### src/rtl/fir4_pkg.sv
// ---------------------------------------------------------------------------
// fir4_pkg
// Shared widths and types for the 4-tap averaging FIR sum decoder.
//   W_DEF    : default sample width
//   SUM_W    : width of the running 4-sample sum (W_DEF+2)
//   sample_t : one recovered sample
//   sum_t    : one 4-tap sum sample
// ---------------------------------------------------------------------------
package fir4_pkg;

  localparam int W_DEF = 16;
  localparam int SUM_W = W_DEF + 2;

  typedef logic [W_DEF-1:0] sample_t;
  typedef logic [W_DEF+1:0] sum_t;

endpackage

### src/rtl/fir4avg_sum_decoder_if.sv
// ---------------------------------------------------------------------------
// fir4avg_sum_decoder_if
// Valid/ready stream bundle for the FIR sum decoder.
//   s_in / in_valid / in_ready    : sum stream into the decoder
//   x_out / out_valid / out_ready : recovered sample stream out of the decoder
// Modports:
//   slave  : the decoder (consumes sums, produces samples)
//   master : the environment (produces sums, consumes samples)
// ---------------------------------------------------------------------------
interface fir4avg_sum_decoder_if #(
  parameter int W = fir4_pkg::W_DEF
);

  logic [W+1:0] s_in;
  logic         in_valid;
  logic         in_ready;
  logic [W-1:0] x_out;
  logic         out_valid;
  logic         out_ready;

  modport slave (
    input  s_in,
    input  in_valid,
    output in_ready,
    output x_out,
    output out_valid,
    input  out_ready
  );

  modport master (
    output s_in,
    output in_valid,
    input  in_ready,
    input  x_out,
    input  out_valid,
    output out_ready
  );

endinterface

### src/rtl/fir4dec_hist.sv
// ---------------------------------------------------------------------------
// fir4dec_hist
// Four-deep shift register holding the last four recovered samples.
//   clk      : rising-edge clock
//   reset    : asynchronous active-low reset, clears all stages to 0
//   shift_en : advance the history by one sample
//   d        : newest recovered sample
//   q4       : sample recovered four accepts ago (x[n-4])
// ---------------------------------------------------------------------------
module fir4dec_hist #(
  parameter int W = 16
) (
  input  logic         clk,
  input  logic         reset,
  input  logic         shift_en,
  input  logic [W-1:0] d,
  output logic [W-1:0] q4
);

  logic [W-1:0] x1;
  logic [W-1:0] x2;
  logic [W-1:0] x3;

  // History only moves on an accepted sum so it stays aligned with the
  // upstream FIR delay line; zeros after reset mirror the FIR's initial state.
  always_ff @(posedge clk or negedge reset) begin
    if (!reset) begin
      x1 <= '0;
      x2 <= '0;
      x3 <= '0;
      q4 <= '0;
    end else if (shift_en) begin
      x1 <= d;
      x2 <= x1;
      x3 <= x2;
      q4 <= x3;
    end
  end

endmodule

### src/rtl/fir4avg_sum_decoder.sv
// ---------------------------------------------------------------------------
// fir4avg_sum_decoder
// Inverse of the 4-tap unsigned averaging FIR: recovers x[n] from the running
// sum stream using x[n] = S[n] - S[n-1] + x[n-4], with one output register.
//   clk     : rising-edge clock
//   reset   : asynchronous active-low reset
//   bus     : valid/ready sum input and sample output (slave modport)
//   err     : sticky flag, a recovered value fell outside [0, 2^W-1]
//   err_cnt : saturating count of out-of-range results (only when the macro
//             FIR4DEC_ERR_CNT_EN is defined)
// ---------------------------------------------------------------------------
module fir4avg_sum_decoder
  import fir4_pkg::*;
#(
  parameter int W = W_DEF
) (
  input  logic                    clk,
  input  logic                    reset,
  fir4avg_sum_decoder_if.slave    bus,
  output logic                    err
`ifdef FIR4DEC_ERR_CNT_EN
  ,
  output logic [7:0]              err_cnt
`endif
);

  logic [W+1:0]        s_prev;
  logic [W-1:0]        x4;
  logic [W-1:0]        x_sat;
  logic [W-1:0]        x_out_q;
  logic                out_valid_q;
  logic signed [W+3:0] d;
  logic                out_of_range;
  logic                accept;

  // The output register can take a new result when it is empty or is being
  // drained this very cycle, which gives full throughput with no bubbles.
  assign bus.in_ready  = !out_valid_q || bus.out_ready;
  assign bus.x_out     = x_out_q;
  assign bus.out_valid = out_valid_q;
  assign accept        = bus.in_valid && bus.in_ready;

  // Difference in W+4 signed bits is wide enough for the whole range of
  // S[n] - S[n-1] + x[n-4]; anything negative or above 2^W-1 means the sum
  // stream is corrupt, so clamp and flag it.
  always_comb begin
    d = $signed({2'b00, bus.s_in}) - $signed({2'b00, s_prev})
        + $signed({4'b0000, x4});
    x_sat        = d[W-1:0];
    out_of_range = 1'b0;
    if (d[W+3]) begin
      x_sat        = '0;
      out_of_range = 1'b1;
    end else if (|d[W+2:W]) begin
      x_sat        = '1;
      out_of_range = 1'b1;
    end
  end

  fir4dec_hist #(.W(W)) u_hist (
    .clk      (clk),
    .reset    (reset),
    .shift_en (accept),
    .d        (x_sat),
    .q4       (x4)
  );

  // Previous sum and output register. A new accept always overwrites the
  // output (covers the simultaneous accept+consume case); a consume alone
  // empties it.
  always_ff @(posedge clk or negedge reset) begin
    if (!reset) begin
      s_prev      <= '0;
      x_out_q     <= '0;
      out_valid_q <= 1'b0;
    end else if (accept) begin
      s_prev      <= bus.s_in;
      x_out_q     <= x_sat;
      out_valid_q <= 1'b1;
    end else if (out_valid_q && bus.out_ready) begin
      out_valid_q <= 1'b0;
    end
  end

  // Sticky error: once the stream has been seen to be inconsistent it stays
  // flagged until reset.
  always_ff @(posedge clk or negedge reset) begin
    if (!reset) begin
      err <= 1'b0;
    end else if (accept && out_of_range) begin
      err <= 1'b1;
    end
  end

`ifdef FIR4DEC_ERR_CNT_EN
  // Count out-of-range results, holding at 255 rather than wrapping.
  always_ff @(posedge clk or negedge reset) begin
    if (!reset) begin
      err_cnt <= '0;
    end else if (accept && out_of_range && (err_cnt != 8'hFF)) begin
      err_cnt <= err_cnt + 8'd1;
    end
  end
`endif

endmodule

### src/flat_wrapper.sv
// flat-port wrapper written by rule: the top's interface ports become plain ports
module fir4avg_sum_decoder_flat import fir4_pkg::*;
#(
  parameter int W = W_DEF
)
  (clk, reset, err, bus_s_in, bus_in_valid, bus_in_ready, bus_x_out, bus_out_valid, bus_out_ready);
  fir4avg_sum_decoder_if #(.W(W)) bus_i ();
  input  logic clk;
  input  logic reset;
  output logic err;
  input wire logic [$bits(bus_i.s_in)-1:0] bus_s_in;
  input wire logic [$bits(bus_i.in_valid)-1:0] bus_in_valid;
  output wire logic [$bits(bus_i.in_ready)-1:0] bus_in_ready;
  output wire logic [$bits(bus_i.x_out)-1:0] bus_x_out;
  output wire logic [$bits(bus_i.out_valid)-1:0] bus_out_valid;
  input wire logic [$bits(bus_i.out_ready)-1:0] bus_out_ready;
  assign bus_i.s_in = bus_s_in;
  assign bus_i.in_valid = bus_in_valid;
  assign bus_in_ready = bus_i.in_ready;
  assign bus_x_out = bus_i.x_out;
  assign bus_out_valid = bus_i.out_valid;
  assign bus_i.out_ready = bus_out_ready;
  fir4avg_sum_decoder #(.W(W)) u_core (.clk(clk), .reset(reset), .bus(bus_i), .err(err));
endmodule
### config.mk
export PLATFORM = asap7
export DESIGN_NAME = fir4avg_sum_decoder_flat
export DESIGN_NICKNAME = d
export VERILOG_FILES = /design/src/rtl/fir4_pkg.sv /design/src/rtl/fir4avg_sum_decoder_if.sv /design/src/rtl/fir4dec_hist.sv /design/src/rtl/fir4avg_sum_decoder.sv /design/src/flat_wrapper.sv
export SDC_FILE = /design/constraint.sdc
export NUM_CORES = 1
export LEC_CHECK = 0
export BUFFER_PORTS_ARGS = -buffer_cell BUFx2_ASAP7_75t_R
export CORE_MARGIN = 1
export CORE_UTILIZATION = 56
export CORNER = TC
export CTS_CLUSTER_SIZE = 14
export DETAILED_ROUTE_END_ITERATION = 10
export GPL_TIMING_DRIVEN = 0
export HOLD_SLACK_MARGIN = 2.0
export PLACE_DENSITY = 0.87
export SLEW_MARGIN = 20
export SYNTH_ARGS = -nofsm -noshare
export SYNTH_HDL_FRONTEND = slang
export SYNTH_SLANG_ARGS = --single-unit
### constraint.sdc
# times in ps, capacitances in fF
create_clock -name clk -period 652 [get_ports clk]
set_input_delay 97.8 -clock clk [delete_from_list [all_inputs] [get_ports clk]]
set_output_delay 97.8 -clock clk [all_outputs]
set_load 10 [all_outputs]
==> results of run 1 <==
[placed cells by master (no fill, tap or decap), types with 5 or more instances in the layout]
master,count
XNOR2x2,34
AO22x1,10
MAJx2,10
NAND2x1,49
DFFASRHQNx1,84
BUFx3,10
BUFx4,9
OR3x1,12
AND4x1,13
NAND3x1,8
INVx1,41
OA21x2,37
BUFx2,62
NOR2x1,22
TIEHIx1,84
AOI211x1,10
AND2x2,35
OA211x2,21
OR4x1,13
AND3x1,36
OAI21x1,7
XOR2x2,21
AO211x2,15
AO21x1,47
AO22x2,12
AO31x2,6
AOI21x1,29
OR5x1,5
OR2x2,21
AO221x1,15
OA22x2,6
[worst reg2reg max path, stage delays in order (launching register included)]
cell and delay, ps:
DFFASRHQNx1 75, INVx2 18, FAx1 47, INVx1 19, FAx1 24, INVx1 21
FAx1 44, FAx1 32, INVx1 21, OA31x2 32, OA211x2 31, OA21x2 27
AOI21x1 13, OR4x1 50, BUFx3 27, AO31x2 17, AO221x1 30, BUFx6f 22
BUFx12f 23, AO211x2 24, AO22x2 25
[logic make-up (layout without fill, tap and decap cells)]
family / after synthesis / after routing / synth area share (%)
other cells: 1 / 84 / 0.0443
xor+xnor: 57 / 57 / 9.29
fa+ha+maj: 14 / 14 / 2.16
flops: 84 / 84 / 32.3
buf+inv: 77 / 138 / 5.02
simple gates: 218 / 218 / 20.7
compound gates: 232 / 232 / 30.6
[worst min-delay path by stage]
stage,startpoint,to,cells past startpoint
2_1_floorplan,u_core.bus.x_out[9]$_DFFE_PN0P_,u_core.bus.x_out[9]$_DFFE_PN0P_,1
3_3_place_gp,u_core.u_hist.x3[15]$_DFFE_PN0P_,u_core.u_hist.x3[15]$_DFFE_PN0P_,1
3_5_place_dp,u_core.u_hist.x3[15]$_DFFE_PN0P_,u_core.u_hist.x3[15]$_DFFE_PN0P_,1
4_1_cts,reset,u_core.s_prev[13]$_DFFE_PN0P_,1
5_1_grt,reset,u_core.s_prev[13]$_DFFE_PN0P_,1
6_report,reset,u_core.s_prev[13]$_DFFE_PN0P_,1
[layer usage]
layer	wire (um)	vias to the layer above	global-route usage, %
M1	-	2661	-
M2	711	3905	24.5
M3	983	450	21.5
M4	198	46	2.28
M5	35	0	2.06
M6	0	0	0
M7	0	-	0
[layout make-up]
cell class	count	area [um^2]
Multi-Input combinational cell	521	61.8
Timing Repair Buffer	45	3.88
Sequential cell	84	31.8
Clock buffer	9	0.919
Tie cell	84	3.67
Inverter	42	1.85
Clock inverter	7	1.62
Tap cell	96	2.80
Fill cell	892	59.9
Buffer	35	3.12
[repair_timing]
action,CTS,global route
pin swaps,1,6
hold buffers,0,0
gates resized for setup,0,1
endpoints found under the setup margin,17,17
setup buffers,2,4
gates cloned,0,0
[where the power goes]
group          switching (mW)  internal, mW  total (mW)
Clock                  0.0658        0.0330      0.0988
Combinational           0.275         0.244       0.519
Sequential             0.0379         0.198       0.236
Total                   0.379         0.475       0.854
[sequential cells by signal, indices dropped and copies added (netlist names)]
register and flops:
u_core.s_prev 18, u_core.bus.x_out 16, u_core.err 1, u_core.u_hist.x3 16, u_core.u_hist.q4 16, u_core.bus.out_valid 1
u_core.u_hist.x2 16
[through the flow]
stage | power [mW] | std cells | instance area, um^2
2_1_floorplan | 0.687 | 766 | 102
3_3_place_gp | 0.745 | 899 | 108
3_5_place_dp | 0.752 | 901 | 108
4_1_cts | 0.849 | 919 | 111
5_1_grt | 0.883 | 923 | 112
6_report | 0.854 | 923 | 112
==> summary.txt, run 1 <==
Outcome
  • Status: completed

Synth
  • Most numerous cell in the Yosys netlist: DFFASRHQNx1
  • Leading area contributor after synthesis: DFFASRHQNx1
  • Mapped cell area: 98.7 um^2
  • Synth cell count leaders: DFFASRHQNx1, NAND2x1, AO21x1, INVx1, OA21x2
  • Sequential area share after synthesis: 32.3%
  • Asr flop ratio synth: 100%
  • Synthesized area per cell: 0.144 um^2
  • Synth unique cells: 43
  • Main synth FF type: DFFASRHQNx1
  • Most area-consuming cells after synthesis: DFFASRHQNx1, XNOR2x2, NAND2x1
  • Syn Inst Count: 683
  • Synth warn: 1
  • Top-area cell type share of the netlist area: 32.3%
  • Post-synthesis register bit count: 84

Timing
  • Setup violations, final: 0
  • Clk_skew: 5.73 ps
  • Fin Hold WS: 20.8 ps
  • Pins Over Slew Limit: 0
  • Setup TNS: 0 ps
  • Relative slew slack: 77.6%
  • Final worst slack: 29.2 ps
  • Hold Vio Cnt, Final: 0
  • Final period util: 95.5%
  • Crit path time final: 623 ps
  • Unrepaired setup endpoints after global routing: false
  • Fmax: 1610 MHz
  • Slew @ Worst Pin: 71.6 ps

Clock tree
  • Root buf cell: BUFx4
  • Clock sink total: 84
  • Skew-Pair Late Insertion Delay: 69 ps
  • Worst-case clock buffer depth: 2
  • CTS tree: built
  • H-tree depth: 3
  • Clock Pin Slew Worst Setup and Hold Paths: 32 ps
  • CTS Buf Count: 9

Place
  • Placer Congestion: 0.554
  • IO buf count: 37
  • Post-detail-place hpwl: 1500 um
  • DP Worst Slack: -62.3 ps

Global route
  • Total GRT Usage: 10.3%
  • Vias in the first global route: 6,380
  • First-pass GRT wire length: 3100 um
  • Total gr overflow: 0
  • Largest net degree at the start of global routing: 40

Die
  • Full die area: 233 um^2
  • Core Area: 171 um^2
  • Site Rows: 48
  • # IOs: 41
  • Initial Util: 57.6%
  • Die width: 15.3 um
  • Die Ht: 15.3 um

Worst setup path
  • CP most frequent cell: FAx1
  • CP arrival: 687 ps
  • Slowest stage cell, crit path: DFFASRHQNx1
  • CP Depth: 20
  • Crit. Startpoint: u_core.s_prev[1]$_DFFE_PN0P_
  • Reg2reg setup slack: 29 ps
  • Endpoint type of the worst setup path: flop
  • CP max FO: 10
  • CP cell instances: INVx2 -> FAx1 -> INVx1 -> FAx1 -> INVx1 -> FAx1 -> FAx1 -> INVx1 -> OA31x2 -> OA211x2 -> OA21x2 -> AOI21x1 -> OR4x1 -> BUFx3 -> AO31x2 -> AO221x1 -> BUFx6f -> BUFx12f -> AO211x2 -> AO22x2
  • WP data required: 716 ps
  • Worst path bufs/invs: 7
  • Crit Path Class: reg2reg
  • CP max stage delay: 75 ps
  • Critical path destination: u_core.bus.x_out[12]$_DFFE_PN0P_
  • R2R Path End: u_core.bus.x_out[12]$_DFFE_PN0P_
  • Top delay family on crit path: compound AO/OA/AOI/OAI gates
  • R2R cell count: 20
  • FF-to-FF Start: u_core.s_prev[1]$_DFFE_PN0P_
  • CP Launch Type: flop

Final layout
  • Final Util: 65.1%
  • Layout cell share with drive strength beyond 1: 38.7%
  • Post-layout nets: 848
  • Area grow syn2layout: 13.0%
  • N_diodes: 0

Pwr
  • VDD IR max: 0.00227 V
  • P_leak: 72.1 nW
  • P per Cell Area: 7660 nW/um^2

Drt
  • Via count: 7,062
  • DR iter-0 viols: 210
  • Post-route ant nets: 0
  • Drt pass-1 iters: 4
  • Drt via density: 7.65
  • WL/cell: 2.09 um
  • Post-route DRC: 0
  • Final wirelength: 1930 um

Hold path
  • Worst hold path type: in2async

Flow run
  • Max cap viols: 0
Note: power is estimated with default switching activity, not from simulation.
==> run 2, diff against run 1 <==
--- a/config.mk
+++ b/config.mk
@@ -17,4 +17,6 @@
 export SLEW_MARGIN = 20
 export SYNTH_ARGS = -nofsm -noshare
 export SYNTH_HDL_FRONTEND = slang
+export SYNTH_HIERARCHICAL = 1
+export SYNTH_MINIMUM_KEEP_SIZE = 0
 export SYNTH_SLANG_ARGS = --single-unit
==> run 2 against run 1 <==
Against the previous run: total power up 14%; first-iteration DRC count decreased by 29%; worst hold slack improved by 9.2 ps; flip-flop and latch count up 16; area after synthesis increased by 5.0%; largest power group unchanged; highest routed layer unchanged.
==> summary.txt, run 2 <==
Synth
  • Mapped cell area: 104 um^2 (+5.0%)
  • Synth cell count leaders: DFFASRHQNx1, INVx1, OA21x2, NAND2x1, AO21x1
  • Synth warn: 34 (+33)
  • Most area-consuming cells after synthesis: DFFASRHQNx1, OA21x2, NAND2x1
  • Most numerous cell in the Yosys netlist: DFFASRHQNx1
  • Leading area contributor after synthesis: DFFASRHQNx1
  • Top-area cell type share of the netlist area: 36.6% (+4.3 points)
  • Sequential area share after synthesis: 36.6% (+4.3 points)
  • Synthesized area per cell: 0.142 um^2 (-1.9%)
  • Syn Inst Count: 731 (+7.0%)
  • Main synth FF type: DFFASRHQNx1
  • Asr flop ratio synth: 100% (unchanged)
  • Post-synthesis register bit count: 100 (+19%)
  • Synth unique cells: 42 (-2.3%)

Worst setup path
  • CP max stage delay: 83 ps (+8 ps)
  • CP most frequent cell: FAx1
  • Top delay family on crit path: adder cells
  • WP data required: 703 ps (-13 ps)
  • Crit Path Class: reg2reg
  • Endpoint type of the worst setup path: flop
  • Slowest stage cell, crit path: DFFASRHQNx1
  • CP arrival: 670 ps (-17 ps)
  • CP max FO: 10 (unchanged)
  • CP cell instances: NOR2x1 -> FAx1 -> INVx1 -> FAx1 -> INVx1 -> FAx1 -> FAx1 -> MAJx2 -> OAI21x1 -> AO31x2 -> AND2x2 -> AO211x2 -> AND3x1 -> AO211x2 -> BUFx3 -> OA21x2 -> AO21x2
  • CP Launch Type: flop
  • Worst path bufs/invs: 3 (-4)

Place
  • Post-detail-place hpwl: 1510 um (about the same)
  • DP Worst Slack: -1.27 ps (+61.0 ps)
  • Placed insts: 969 (+7.5%)
  • Placed cell area: 114 um^2 (+5.4%)
  • IO buf count: 38 (+2.7%)
  • Placer Congestion: 0.564 (+1.8%)

Die
  • Initial Util: 56.6% (-0.94 points)
  • Die Ht: 15.6 um (+2.1%)
  • Die width: 15.6 um (+2.1%)
  • # IOs: 41 (unchanged)
  • Full die area: 243 um^2 (+4.3%)
  • Site Rows: 50 (+4.2%)
  • Core Area: 183 um^2 (+6.7%)

Global route
  • First-pass GRT wire length: 3110 um (+0.39%)
  • Total GRT Usage: 9.80% (-0.54 points)
  • Most Crowded Layer GR: M2
  • Vias in the first global route: 6,390 (+0.16%)
  • Total gr overflow: 0 (unchanged)
  • M3 GRT Util: 20.2% (-1.3 points)
  • M4 GRT Util: 1.98% (-0.30 points)
  • GR Util M2: 23.6% (-0.88 points)
  • Largest net degree at the start of global routing: 49 (+23%)

Clock tree
  • Clock sink total: 100 (+19%)
  • CTS tree: built
  • Clock Pin Slew Worst Setup and Hold Paths: 32 ps (about the same)
  • H-tree depth: 3 (unchanged)
  • Post-CTS resize count: 0 (unchanged)
  • Setup bufs post-CTS: 0 (-2)
  • Root buf cell: BUFx4
  • Post-cts hold buffer count: 0 (unchanged)
  • CTS Buf Count: 9 (unchanged)
  • Worst-case clock buffer depth: 2 (unchanged)
  • Skew-Pair Late Insertion Delay: 68 ps (about the same)

Pwr
  • Comb power frac: 59.2% (-1.6 points)
  • Sw Ratio: 41.2% (-3.1 points)
  • Net switching power: 0.400 mW (+5.6%)
  • Total chip power: 0.970 mW (+14%)
  • P per Cell Area: 8340 nW/um^2 (+8.9%)
  • P_leak: 77.3 nW (+7.1%)
  • Power share of the sequential group: 29.7% (+2.1 points)
  • Clk pwr share: 11.1% (-0.5 points)
  • VDD IR max: 0.00241 V (+6.0%)
  • Internal power: 0.570 mW (+20%)

Final layout
  • Post-layout instance area: 116 um^2 (+4.3%)
  • Layout Cells excl Fill: 985 (+6.7%)
  • Largest Register: u_core/s_prev
  • Post-layout nets: 906 (+6.8%)
  • Most frequent cells in the layout: DFFASRHQNx1, TIEHIx1, INVx1, OA21x2, NAND2x1
  • Layout cell share with drive strength beyond 1: 40.2% (+1.5 points)
  • Max reg flops: 18 (unchanged)
  • Area grow syn2layout: 12.3%
  • N_diodes: 0 (unchanged)

Hold path
  • Worst hold path type: in2async

Drt
  • WL/cell: 1.96 um (-6.2%)
  • Final wirelength: 1930 um (about the same)
  • M3 Routed Length: 983 um (unchanged)
  • Drt pass-1 iters: 4 (unchanged)
  • DR iter-0 viols: 150 (-29%)
  • Via count: 6,981 (-1.1%)
  • Post-route ant nets: 0 (unchanged)
  • Drt via density: 7.09 (-7.4%)
  • M4 WL: 193 um (-2.5%)
  • WL M2: 723 um (+1.7%)
  • Post-route DRC: 0 (unchanged)

Timing
  • Final worst slack: 33.1 ps (+3.88 ps)
  • Hold Vio Cnt, Final: 0 (unchanged)
  • Relative slew slack: 57.5% (-20 points)
  • Clk_skew: 4.94 ps (-0.790 ps)
  • Fmax: 1620 MHz (+0.63%)
  • Setup TNS: 0 ps (unchanged)
  • Pins Over Slew Limit: 0 (unchanged)
  • Setup violations, final: 0 (unchanged)
  • Slew @ Worst Pin: 136 ps (+64.3 ps)
  • Unrepaired setup endpoints after global routing: false
  • Crit path time final: 619 ps (-3.88 ps)
  • Final period util: 94.9% (-0.59 points)

Outcome
  • Status: completed

Flow run
  • Max cap viols: 0 (unchanged)
-- run 2: changes by cell type in the layout (fill, tap and decap cells not counted), moves of 9 or more --
cell / before / now
AOI21x1: 29 / 4
AO221x1: 15 / 4
TIEHIx1: 84 / 100
INVx1: 41 / 82
OA21x2: 37 / 71
NAND2x1: 49 / 65
AND3x1: 36 / 8
DFFASRHQNx1: 84 / 100
OA211x2: 21 / 36
BUFx2: 62 / 46
AO21x1: 47 / 56
NOR2x1: 22 / 47
AO22x2: 12 / 0
-- run 2: power groups by stage --
| stage | Combinational, mW | Clock, mW | Sequential, mW |
|---|---|---|---|
| 2_1_floorplan | 0.499 | 0 | 0.288 |
| 3_3_place_gp | 0.563 | 0 | 0.293 |
| 3_5_place_dp | 0.571 | 0 | 0.293 |
| 4_1_cts | 0.572 | 0.108 | 0.288 |
| 5_1_grt | 0.596 | 0.113 | 0.291 |
| 6_report | 0.574 | 0.108 | 0.288 |
-- run 2: final cells by class --
type                            count  area, um^2
Tie cell                          100        4.37
Inverter                           82        3.59
Buffer                             30        3.48
Tap cell                          100        2.92
Clock inverter                      5       0.714
Fill cell                         922        66.6
Clock buffer                       11        1.30
Timing Repair Buffer               40        3.56
Multi-Input combinational cell    517        58.5
Sequential cell                   100        37.9
-- run 2: through the flow --
step / hold slack (ps) / utilization (%)
final: 30.0 / 63.6
after global routing: 26.2 / 63.6
after CTS: 29.3 / 63.6
after detailed placement: 68.2 / 62.5
after global placement: 67.4 / 62.1
after floorplan: 68.4 / -
-- run 2: cells by family after synthesis --
group,count (synthesis),share of synthesized area (%)
buffers and inverters,112,6.83
and+or+nand+nor,216,19.2
DFF,100,36.6
xor gates and xnor gates,57,8.84
other,2,0.0844
AOI/OAI and AO/OA,222,25.4
adders and majority gates,22,3.07
-- run 2: path summary, 6_finish.rpt --
| kind | start | to | slack, ps | depth (start not counted) |
|---|---|---|---|---|
| max | u_core/s_prev[0]$_DFFE_PN0P_ | u_core/u_hist/x1[8]$_DFFE_PN0P_ | 33 | 17 |
| min | reset | u_core/bus.x_out[14]$_DFFE_PN0P_ | 30 | 1 |
| max reg2reg | u_core/s_prev[0]$_DFFE_PN0P_ | u_core/u_hist/x1[8]$_DFFE_PN0P_ | 33 | 17 |
| min reg2reg | u_core/u_hist/x3[10]$_DFFE_PN0P_ | u_core/u_hist/q4[10]$_DFFE_PN0P_ | 65 | 2 |
| max in group asynchronous | reset | u_core/u_hist/x3[9]$_DFFE_PN0P_ | 504 | 3 |
| min in group clk | bus_s_in[2] | u_core/s_prev[2]$_DFFE_PN0P_ | 49 | 2 |
-- run 2: layer usage --
| layer | vias up | share of wire, % |
|---|---|---|
| M7 | - | 0 |
| M6 | 0 | 0 |
| M5 | 0 | 1.5 |
| M4 | 28 | 10 |
| M3 | 367 | 51 |
| M2 | 3909 | 37 |
| M1 | 2677 | - |
